File: src/rtl/mem_port_arbiter.sv
// Two-requester arbiter for the core's single external memory port.
// Data access wins by default; a saturating starvation counter guarantees fetch progress.
module mem_port_arbiter #(
    parameter int XLEN         = 32,
    parameter int STARVE_LIMIT = 4
) (
    input  logic              clk_i,
    input  logic              resetn_i,

    input  logic              if_req_i,
    input  logic [XLEN-1:0]   if_addr_i,
    output logic              if_gnt_o,
    output logic              if_rvalid_o,
    output logic [XLEN-1:0]   if_rdata_o,

    input  logic              dm_req_i,
    input  logic              dm_we_i,
    input  logic [XLEN-1:0]   dm_addr_i,
    input  logic [XLEN-1:0]   dm_wdata_i,
    input  logic [XLEN/8-1:0] dm_be_i,
    output logic              dm_gnt_o,
    output logic              dm_rvalid_o,
    output logic [XLEN-1:0]   dm_rdata_o,

    output logic              mem_req_o,
    output logic              mem_we_o,
    output logic [XLEN-1:0]   mem_addr_o,
    output logic [XLEN-1:0]   mem_wdata_o,
    output logic [XLEN/8-1:0] mem_be_o,
    input  logic              mem_gnt_i,
    input  logic              mem_rvalid_i,
    input  logic [XLEN-1:0]   mem_rdata_i,

    output logic              err_o
);

    localparam int BW = XLEN / 8;
    localparam logic [3:0] LIMIT_C = 4'(STARVE_LIMIT);

    typedef enum logic [1:0] {
        S_IDLE = 2'd0,
        S_REQ  = 2'd1,
        S_RSP  = 2'd2
    } state_e;

    state_e          state_q;
    logic            owner_dm_q;
    logic [3:0]      starve_q;
    logic [3:0]      starve_d;
    logic            mem_req_q;
    logic            mem_we_q;
    logic [XLEN-1:0] mem_addr_q;
    logic [XLEN-1:0] mem_wdata_q;
    logic [BW-1:0]   mem_be_q;
    logic            err_q;
    logic            err_d;
    logic            pick_dm_d;
    logic            gnt_hit_d;
    logic            rsp_hit_d;

    // Arbitration decision, handshake qualification and sticky error next value.
    always_comb begin
        pick_dm_d = dm_req_i && !(if_req_i && (starve_q == LIMIT_C));
        gnt_hit_d = (state_q == S_REQ) && mem_gnt_i;
        rsp_hit_d = (state_q == S_RSP) && mem_rvalid_i;
        err_d     = err_q
                  | (mem_rvalid_i && (state_q != S_RSP))
                  | (mem_gnt_i    && (state_q != S_REQ));
    end

    // Starvation counter: counts data grants taken while a fetch waits.
    always_comb begin
        starve_d = starve_q;
        case (state_q)
            S_IDLE: begin
                if (!if_req_i) begin
                    starve_d = 4'd0;
                end else begin
                    starve_d = starve_q;
                end
            end
            S_REQ: begin
                if (!mem_gnt_i) begin
                    starve_d = starve_q;
                end else if (!owner_dm_q) begin
                    starve_d = 4'd0;
                end else if (if_req_i && (starve_q < LIMIT_C)) begin
                    starve_d = starve_q + 4'd1;
                end else begin
                    starve_d = starve_q;
                end
            end
            default: starve_d = starve_q;
        endcase
    end

    // Transaction FSM with registered memory-side request fields.
    always_ff @(posedge clk_i or negedge resetn_i) begin
        if (!resetn_i) begin
            state_q     <= S_IDLE;
            owner_dm_q  <= 1'b0;
            starve_q    <= 4'd0;
            mem_req_q   <= 1'b0;
            mem_we_q    <= 1'b0;
            mem_addr_q  <= '0;
            mem_wdata_q <= '0;
            mem_be_q    <= '0;
            err_q       <= 1'b0;
        end else begin
            starve_q <= starve_d;
            err_q    <= err_d;
            case (state_q)
                S_IDLE: begin
                    if (dm_req_i || if_req_i) begin
                        state_q   <= S_REQ;
                        mem_req_q <= 1'b1;
                        if (pick_dm_d) begin
                            owner_dm_q  <= 1'b1;
                            mem_we_q    <= dm_we_i;
                            mem_addr_q  <= dm_addr_i;
                            mem_wdata_q <= dm_wdata_i;
                            mem_be_q    <= dm_be_i;
                        end else begin
                            owner_dm_q  <= 1'b0;
                            mem_we_q    <= 1'b0;
                            mem_addr_q  <= if_addr_i;
                            mem_wdata_q <= '0;
                            mem_be_q    <= {BW{1'b1}};
                        end
                    end
                end
                S_REQ: begin
                    if (mem_gnt_i) begin
                        mem_req_q <= 1'b0;
                        state_q   <= S_RSP;
                    end
                end
                S_RSP: begin
                    if (mem_rvalid_i) begin
                        state_q <= S_IDLE;
                    end
                end
                default: begin
                    state_q   <= S_IDLE;
                    mem_req_q <= 1'b0;
                end
            endcase
        end
    end

    assign mem_req_o   = mem_req_q;
    assign mem_we_o    = mem_we_q;
    assign mem_addr_o  = mem_addr_q;
    assign mem_wdata_o = mem_wdata_q;
    assign mem_be_o    = mem_be_q;
    assign err_o       = err_q;

    // Grant and response are pass-through so the owner sees them in the same cycle as memory.
    assign if_gnt_o    = gnt_hit_d && !owner_dm_q;
    assign dm_gnt_o    = gnt_hit_d &&  owner_dm_q;
    assign if_rvalid_o = rsp_hit_d && !owner_dm_q;
    assign dm_rvalid_o = rsp_hit_d &&  owner_dm_q;
    assign if_rdata_o  = if_rvalid_o ? mem_rdata_i : '0;
    assign dm_rdata_o  = dm_rvalid_o ? mem_rdata_i : '0;

endmodule

File: config.mk
export PLATFORM = asap7
export DESIGN_NAME = mem_port_arbiter
export DESIGN_NICKNAME = d
export VERILOG_FILES = /design/src/rtl/mem_port_arbiter.sv
export SDC_FILE = /design/constraint.sdc
export NUM_CORES = 1
export LEC_CHECK = 0
export ABC_AREA = 0
export BUFFER_PORTS_ARGS = -buffer_cell BUFx3_ASAP7_75t_R
export CAP_MARGIN = 5
export CORE_AREA = 1.5 1.5 13.4 13.6
export CORNER = BC
export DETAILED_ROUTE_END_ITERATION = 8
export DIE_AREA = 0 0 14.9 15.1
export PLACE_DENSITY = 0.86
export SYNTH_ARGS = -nofsm -noshare
export SYNTH_HDL_FRONTEND = slang
export SYNTH_SLANG_ARGS = --single-unit
File: constraint.sdc
# times in ps, capacitances in fF
create_clock -name clk_i -period 330 [get_ports clk_i]
set_input_delay 66 -clock clk_i [delete_from_list [all_inputs] [get_ports clk_i]]
set_output_delay 66 -clock clk_i [all_outputs]
set_load 2 [all_outputs]
==> results of run 1 <==
final timing paths:
check | from | slack, ps | endpoint | cells after the start
setup / recovery | state_q[1] | 27 | dm_rdata_o[10] | 6
hold / removal | mem_rvalid_i | 25 | state_q[1] | 2
setup reg to reg | state_q[1] | 100 | mem_addr_o[26] | 4
hold reg to reg | mem_be_o[0] | 41 | mem_be_o[0] | 1
max in group asynchronous | resetn_i | 247 | mem_addr_o[4] | 1
min in group asynchronous | resetn_i | 48 | mem_wdata_o[19] | 1
placed cells by master, fill, tap and decap left out, types with 9 or more instances in the layout:
cell type and n:
BUFx3 281, AO22x1 13, DFFASRHQNx1 78, TIEHIx1 78, AND2x2 67, INVx1 81, AO221x2 28, AO22x2 20
BUFx4 9, AND3x1 70
flip-flops by register name, summed over array words and instances (netlist names):
register     cells
mem_wdata_o     32
err_o            1
owner_dm_q       1
mem_addr_o      32
mem_we_o         1
starve_q         4
mem_be_o         4
mem_req_o        1
state_q          2
report_power, final:
part | switching [uW] | total [uW] | leakage [uW] | internal, uW
sequential | 66.8 | 639 | 0.00889 | 572
combinational | 524 | 1070 | 0.0394 | 548
clock | 138 | 238 | 0.00138 | 99.8
worst register-to-register path, stage by stage (launching register included):
cell and delay, ps:
DFFASRHQNx1 61, AND2x4 36, OAI21x1 19, BUFx3 37
AO221x2 63
area by class of cell:
class / instances / area share
sequential: 78 / 0.321
multi-input combinational: 238 / 0.285
timing repair buffer: 281 / 0.267
inverter: 83 / 0.0399
tie: 78 / 0.0371
tap: 88 / 0.0279
clock buffer: 10 / 0.0125
clock inverter: 6 / 0.00872
through the flow:
stage	utilization	power [uW]	setup slack (ps)	hold WS (ps)
floorplan	-	1370	106	39.1
finish	0.652	1950	26.6	24.5
CTS	0.652	1960	28.8	23.7
global route	0.652	2020	20.5	23.0
detailed placement	0.638	1720	82.4	40.5
global placement	0.638	1710	86.4	40.2
logic make-up (layout without fill, tap and decap cells):
logic type | after synthesis | in the layout | synth area share
other | 1 | 78 | 0.000699
AOI/OAI and AO/OA | 85 | 85 | 0.196
DFF | 78 | 78 | 0.473
and+or+nand+nor | 153 | 153 | 0.224
buffers and inverters | 116 | 380 | 0.107
metal layers:
| metal | global-route usage | routed length, um | up-vias |
|---|---|---|---|
| M7 | 0 | 0 | - |
| M6 | 0 | 0 | 0 |
| M5 | 0.0484 | 155 | 0 |
| M4 | 0.0507 | 269 | 169 |
| M3 | 0.179 | 818 | 542 |
| M2 | 0.208 | 636 | 2891 |
| M1 | - | - | 2055 |
==> impl_metrics.csv, run 1 <==
group,metric,value,unit
placed_design,dp.cells,846,
clock_network,postCtsSetupRepairBufs,0,
cells_and_area,fillers,713,
logic_synthesis,synth.most_common_cell,"INVx1",
timing,worstMarginPinSlew,174,ps
critical_path,critical_path_arrival,237,ps
timing,hold_violations,0,
logic_synthesis,synth.distinct_cells,33,
cells_and_area,post_route_cells_drive_above_1_share,0.547,
routing,antenna_left,0,
clock_network,clock_latency,47,ps
timing,relSlewSlack,0.458,
cells_and_area,final_cell_count_no_fill,862,
global_routing,grt_pass1_wl,2860,um
placed_design,gp_congestion,0.590,
floorplan,ios,278,
logic_synthesis,yosys.area.top_type,"DFFASRHQNx1",
pwr,power_density,21200,nW/um^2
clock_network,cts_tree,"built",
timing,final_max_slew_viol_count,0,
timing,fmax,3300,MHz
placed_design,placed_cell_area,90.0,sq um
cells_and_area,seqCellArea,29.6,sq um
timing,skew,3.11,ps
placed_design,dp_hpwl,1510,um
logic_synthesis,yosysWarnings,1,
cells_and_area,area_growth,47.1,%
status,status,"complete, no violations",
global_routing,grt_overflow,0,
critical_path,cp_max_fo,33,
logic_synthesis,ys.flop_type,"DFFASRHQNx1",
logic_synthesis,synth-seq-cells,78,
routing,via_per_inst,6.56,
pwr,p_leak,0.0497,uW
clock_network,cts_buffers,9,
logic_synthesis,synth_commonest_cells,"81 x INVx1, 78 x DFFASRHQNx1, 70 x AND3x1, 67 x AND2x2, 28 x AO221x2",
routing,vias,5657,
cells_and_area,multi_input_area,26.2,sq um
logic_synthesis,synth_top_area_frac,0.473,
critical_path,crit_chain,"INVx3 > AND2x2 > AND3x1 > BUFx3 > AND2x2 > BUFx3",
floorplan,initial_core_util,0.443,
timing,fin_setup_tns,0,ps
clock_network,cts_num_sinks,78,
clock_network,cts_root_buf,"BUFx4",
routing,post-route-drc-count,0,
routing,avgRoutedWirePerCell,2.18,um
logic_synthesis,synth_cells,433,
cells_and_area,postLayoutCellArea,92.0,sq um
global_routing,grt_pass1_vias,5260,
critical_path,start_kind,"flop",
routing,drt-initial-drc-count,196,
floorplan,die-area,225,sq um
routing,firstDrtPassIters,4,
timing,period_needed,303,ps
logic_synthesis,yosysSeqAreaShare,0.473,
flow_run,maxCapViolCount,0,
logic_synthesis,async_flop_share,1.00,
floorplan,die_w,14.9,um
timing,rsz0062_at_grt,"false",
logic_synthesis,postSynthAreaPerCell,0.144,sq um
clock_network,htree_levels,3,
pwr,ir_drop,5440,uV
logic_synthesis,yosys-top-cells-area,"DFFASRHQNx1 47%, AND3x1 9.8%, AND2x2 9.4%, AO221x2 7.2%, INVx1 5.7%",
clock_network,cts_hold_buf,0,
timing,finalSetupViolCount,0,
floorplan,core-area,141,sq um
routing,wl,1880,um
critical_path,path_buf_inv,3,
worst_hold_path,hold_class,"in -> reg",
global_routing,grt_max_degree,79,
critical_path,end_kind,"output pin",
timing,fin_crit_sh,0.919,
cells_and_area,diodes,0,
clock_network,postCtsResizedCells,0,
placed_design,portBuffers,277,
floorplan,die_h,15.1,um
critical_path,cp_slowest_cell,"DFFASRHQNx1",
critical_path,cp_slowest_stage_delay,61,ps
floorplan,rows,44,
critical_path,required,264,ps
logic_synthesis,syn_area,62.6,sq um
critical_path,path_delay_family,"buffers and inverters",
critical_path,crit_type,"reg -> out",
clock_network,clk_pin_slew,20,ps
cells_and_area,nNetsFinal,908,
global_routing,track_usage,0.0984,
clock_network,cts_buffer_depth,2,
(Power assumes the default switching activity.)
==> run 2: changes to the inputs <==
Settings changed: CORE_AREA 1.5 1.5 13.4 13.6 to 1.5 1.5 15.4 15.6, DIE_AREA 0 0 14.9 15.1 to 0 0 16.9 17.1, PLACE_DENSITY 0.86 to 0.68.
==> impl_metrics.csv, run 2 (synthesized netlist as in run 1, its figures left out) <==
group,metric,value,unit
routing,via_per_inst,6.38,
cells_and_area,post_route_cells_drive_above_1_share,0.547,
global_routing,grt_overflow,0,
routing,drt-initial-drc-count,215,
critical_path,path_delay_family,"simple AND/OR/NAND/NOR gates",
critical_path,cp_num_cells,5,
pwr,internal_power,1260,uW
routing,vias,5597,
cells_and_area,multi_input_area,26.2,sq um
pwr,ir_drop,4280,uV
critical_path,cp_slowest_stage_delay,61,ps
placed_design,dp_hpwl,1520,um
critical_path,critical_path_arrival,243,ps
clock_network,cts_root_buf,"BUFx4",
pwr,clockPowerShare,0.132,
critical_path,crit_chain,"AND2x2 > AND3x1 > BUFx3 > AND2x2 > BUFx3",
global_routing,grt_pass1_vias,5028,
cells_and_area,area_growth,48.1,%
clock_network,cts_num_sinks,78,
critical_path,cp_max_fo,22,
clock_network,cts_tree,"built",
cells_and_area,diodes,0,
timing,final_max_slew_viol_count,0,
floorplan,core-area,191,sq um
critical_path,required,264,ps
timing,finalSetupViolCount,0,
worst_hold_path,min_from,"mem_rvalid_i",
critical_path,cp_slowest_cell,"DFFASRHQNx1",
floorplan,die_h,17.1,um
floorplan,die-area,289,sq um
timing,relSlewSlack,0.361,
clock_network,clk_pin_slew,19,ps
critical_path,crit_path_start,"state_q[0]",
routing,post-route-drc-count,0,
cells_and_area,seqCellArea,29.6,sq um
flow_run,maxCapViolCount,0,
clock_network,cts_buffers,9,
timing,skew,2.68,ps
timing,rsz0062_at_grt,"false",
routing,antenna_left,0,
timing,whs,24.9,ps
critical_path,worstRegToRegCells,5,
floorplan,initial_core_util,0.327,
routing,firstDrtPassIters,4,
pwr,comb_power_share,0.547,
status,status,"complete, no violations",
timing,period_needed,309,ps
pwr,power_switching,726,uW
floorplan,die_w,16.9,um
pwr,power_density,21400,nW/um^2
global_routing,grt_pass1_wl,2910,um
pwr,p_leak,0.0503,uW
pwr,pwr-share-seq,0.321,
timing,worstMarginPinSlew,205,ps
critical_path,r2r-start,"state_q[1]",
critical_path,end_kind,"output pin",
clock_network,htree_levels,3,
global_routing,grt_max_degree,79,
cells_and_area,nNetsFinal,910,
critical_path,path_buf_inv,2,
timing,fin_crit_sh,0.937,
floorplan,rows,51,
cells_and_area,fillers,992,
cells_and_area,final_common_cell,"BUFx3",
worst_hold_path,hold_class,"in -> reg",
critical_path,crit_type,"reg -> out",
critical_path,start_kind,"flop",
cells_and_area,final_cell_mix,"281 x BUFx3, 81 x INVx1, 78 x DFFASRHQNx1, 78 x TIEHIx1, 70 x AND3x1",
critical_path,r2r_end,"mem_addr_o[14]",
placed_design,gp_congestion,0.568,
critical_path,timing.reg2reg.setup_slack,100,ps
timing,hold_violations,0,
clock_network,cts_buffer_depth,2,
placed_design,portBuffers,277,
timing,fin_setup_tns,0,ps
global_routing,track_usage,0.0796,
critical_path,endpoint,"if_rdata_o[18]",
pwr,p_sw_frac,0.365,
floorplan,ios,278,
routing,avgRoutedWirePerCell,2.25,um
timing,fmax,3230,MHz
clock_network,clock_latency,47,ps
routing,wl,1980,um
run 2: cell count changes in the layout (fill, tap and decap cells not counted), sizes merged:
| cell | change |
|---|---|
| INV | -2 |
| CKINVDC | -1 |
| BUF | +4 |
run 2: area by class of cell:
type	instances	area share
inverters	83	0.0397
multi-input cells	238	0.283
flip-flops and latches	78	0.319
tie cells	78	0.0368
well taps	102	0.0321
repair buffers	283	0.268
clock inverters	3	0.00315
clock buffers	12	0.0175
run 2: layer usage:
metal	vias to the layer above	routed length, um	GRT usage
M7	-	0	0
M6	0	0	0
M5	2	158	0.0372
M4	193	274	0.0528
M3	470	811	0.131
M2	2874	731	0.177
M1	2058	-	-
run 2: worst reg2reg max path: stages, from the launching register on:
cell and delay, ps:
DFFASRHQNx1 49, BUFx3 20, AND2x4 30, OA21x2 57
AND3x1 43, AO221x2 17
run 2: through the flow:
stage	cells	utilization	total power [uW]	worst slack, ps	area, sq um
2_1_floorplan	510	-	1370	106	65.9
3_3_place_gp	861	0.474	1730	65.1	90.7
3_5_place_dp	861	0.474	1740	63.3	90.7
4_1_cts	876	0.484	2000	8.10	92.6
5_1_grt	877	0.485	2060	12.1	92.7
6_report	877	0.485	1990	20.9	92.7
run 2: power by group through the flow:
stage,Sequential (uW),Clock [uW],Combinational [uW]
global route,644,278,1140
floorplan,643,0,725
global placement,648,0,1080
detailed placement,650,0,1090
finish,638,262,1090
CTS,640,268,1090
run 2: worst min-delay path by stage:
| stage | slack (ps) | to | depth (start not counted) |
|---|---|---|---|
| 5_1_grt | 21 | state_q[1] | 2 |
| 4_1_cts | 22 | state_q[1] | 2 |
| 3_3_place_gp | 40 | mem_be_o[0] | 1 |
| 2_1_floorplan | 39 | mem_be_o[0] | 1 |
| 3_5_place_dp | 41 | mem_be_o[1] | 1 |
| 6_report | 25 | state_q[1] | 2 |
run 2: what timing repair did:
action / CTS / global route
setup endpoints to repair: 0 / 20
resized for setup: 0 / 0
setup buffers: 0 / 1
hold buffers: 0 / 0
==> run 3: changes to the inputs <==
Settings changed: ABC_AREA 0 to 1, CORE_AREA 1.5 1.5 15.4 15.6 to 1.5 1.5 16.1 16.3, DIE_AREA 0 0 16.9 17.1 to 0 0 17.6 17.8, PLACE_DENSITY 0.68 to 0.67.
==> impl_metrics.csv, run 3 <==
group,metric,value,unit
status,status,"complete, no violations",
cells_and_area,final_cell_mix,"279 x BUFx3, 120 x INVx1, 108 x OAI21x1",
clock_network,postCtsSetupRepairBufs,0,
global_routing,grt_max_degree,79,
cells_and_area,final_common_cell,"BUFx3",
floorplan,die_h,17.8,um
timing,worstMarginPinSlew,205,ps
critical_path,cp_slowest_stage_delay,53,ps
timing,fmax,3170,MHz
logic_synthesis,postSynthAreaPerCell,0.127,sq um
cells_and_area,post_route_cells_drive_above_1_share,0.420,
logic_synthesis,synth-seq-cells,78,
timing,rsz0062_at_grt,"false",
worst_hold_path,hold_end,"mem_wdata_o[1]",
placed_design,placed_cell_area,97.4,sq um
critical_path,timing.reg2reg.setup_slack,106,ps
floorplan,rows,54,
clock_network,cts_buffer_depth,2,
timing,skew,2.32,ps
placed_design,portBuffers,277,
pwr,p_leak,0.0536,uW
global_routing,grt_pass1_vias,5342,
cells_and_area,multi_input_area,31.1,sq um
cells_and_area,diodes,0,
pwr,power_density,21100,nW/um^2
logic_synthesis,async_flop_share,1.00,
routing,drt-initial-drc-count,72,
flow_run,maxCapViolCount,0,
timing,layout_setup_ws,15.0,ps
logic_synthesis,synth_commonest_cells,"120 x INVx1, 108 x OAI21x1, 78 x DFFASRHQNx1, 73 x NAND2x1, 65 x AND2x2",
critical_path,r2r_end,"mem_be_o[2]",
clock_network,cts_buffers,9,
timing,hold_violations,0,
critical_path,worstRegToRegCells,5,
clock_network,cts_tree,"built",
timing,fin_crit_sh,0.955,
critical_path,path_delay_family,"simple AND/OR/NAND/NOR gates",
routing,via_per_inst,5.64,
logic_synthesis,synth.most_common_cell,"INVx1",
routing,avgRoutedWirePerCell,1.92,um
critical_path,crit_chain,"INVx1 > NAND2x1 > INVx1 > NAND2x2 > NOR2x2 > AND2x2 > BUFx3",
critical_path,crit_type,"reg -> out",
worst_hold_path,min_from,"dm_wdata_i[1]",
critical_path,start_kind,"flop",
timing,finalSetupViolCount,0,
global_routing,grt_overflow,0,
routing,vias,5621,
clock_network,clk_pin_slew,20,ps
clock_network,htree_levels,3,
cells_and_area,fillers,1151,
cells_and_area,nNetsFinal,1022,
timing,period_needed,315,ps
critical_path,end_kind,"output pin",
timing,fin_setup_tns,0,ps
logic_synthesis,ys.flop_type,"DFFASRHQNx1",
logic_synthesis,syn_area,68.7,sq um
cells_and_area,final_cell_count_no_fill,996,
timing,relSlewSlack,0.359,
routing,antenna_left,0,
global_routing,grt_pass1_wl,2910,um
clock_network,cts_hold_buf,0,
floorplan,initial_core_util,0.323,
logic_synthesis,yosysSeqAreaShare,0.430,
pwr,ir_drop,4920,uV
critical_path,r2r-start,"state_q[0]",
routing,wl,1910,um
floorplan,core-area,213,sq um
cells_and_area,postLayoutCellArea,99.3,sq um
global_routing,track_usage,0.0736,
logic_synthesis,yosys-top-cells-area,"DFFASRHQNx1 43%, OAI21x1 18%, NAND2x1 9.3%, AND2x2 8.3%, INVx1 7.6%",
placed_design,dp.cells,980,
worst_hold_path,hold_class,"in -> reg",
placed_design,dp_hpwl,1540,um
logic_synthesis,yosys.area.top_type,"DFFASRHQNx1",
logic_synthesis,synth_top_area_frac,0.430,
clock_network,clock_latency,47,ps
critical_path,cp_max_fo,33,
routing,post-route-drc-count,0,
timing,whs,25.0,ps
cells_and_area,seqCellArea,29.6,sq um
critical_path,critical_path_arrival,249,ps
worst_hold_path,worstHoldPathCells,3,
logic_synthesis,yosysWarnings,1,
timing,final_max_slew_viol_count,0,
placed_design,gp_congestion,0.556,
cells_and_area,area_growth,44.6,%
logic_synthesis,synth.distinct_cells,21,
clock_network,cts_num_sinks,78,
logic_synthesis,synth_cells,541,
critical_path,cp_slowest_cell,"DFFASRHQNx1",
clock_network,postCtsResizedCells,0,
floorplan,ios,278,
placed_design,pre_cts_ws,69.0,ps
critical_path,path_buf_inv,3,
critical_path,required,264,ps
clock_network,cts_root_buf,"BUFx4",
routing,firstDrtPassIters,4,
floorplan,die-area,313,sq um
critical_path,crit_top_cell,"INVx1",
floorplan,die_w,17.6,um
[run 3: worst max path at each step]
stage	slack, ps	end	startpoint	depth (start not counted)
final	15	if_rdata_o[29]	state_q[1]	7
after global routing	3	if_rdata_o[29]	state_q[1]	7
after CTS	15	if_rdata_o[29]	state_q[1]	7
after detailed placement	69	if_rdata_o[29]	state_q[1]	7
after global placement	71	dm_rdata_o[28]	state_q[1]	7
after floorplan	102	dm_rdata_o[10]	state_q[1]	7
[run 3: final cells by class]
| cell class | instances | share of cell area |
|---|---|---|
| multi-input cells | 311 | 0.313 |
| flip-flops and latches | 78 | 0.298 |
| repair buffers | 281 | 0.249 |
| inverters | 124 | 0.0555 |
| tie cells | 78 | 0.0343 |
| well taps | 108 | 0.0317 |
| clock buffers | 14 | 0.0176 |
| clock inverters | 2 | 0.00147 |
[run 3: through the flow]
stage,utilization,power [uW]
6_report,0.467,2100
5_1_grt,0.467,2190
4_1_cts,0.467,2120
3_5_place_dp,0.458,1860
3_3_place_gp,0.458,1860
2_1_floorplan,-,1460
[run 3: kinds of logic after synthesis]
group | after synthesis | synth area share
AO/OA/AOI/OAI | 118 | 0.200
buffers and inverters | 151 | 0.116
flip-flops | 78 | 0.430
other | 1 | 0.000637
AND/OR/NAND/NOR | 193 | 0.253
[run 3: worst reg2reg max path, delay by kind of cell, from the launching register on]
kind / cells / stage delay [ps]
buffers and inverters: 1 / 41
AND/OR/NAND/NOR: 3 / 94
flip-flops: 1 / 62
AO/OA/AOI/OAI: 1 / 14
[run 3: power by group]
part	internal [uW]	total (uW)	leakage, uW	switching [uW]
Clock	133	254	0.00151	121
Combinational	515	1210	0.0433	697
Sequential	572	632	0.00880	60.4
[run 3: routing by layer]
layer  part of all wire  routed length (um)  vias up  global-route usage
M1                    -                   -     2203                   -
M2                 0.36                 683     2807               0.162
M3                 0.39                 755      421               0.120
M4                 0.14                 262      190              0.0402
M5                 0.11                 212        0              0.0474
M6                    0                   0        0                   0
M7                    0                   0        -                   0
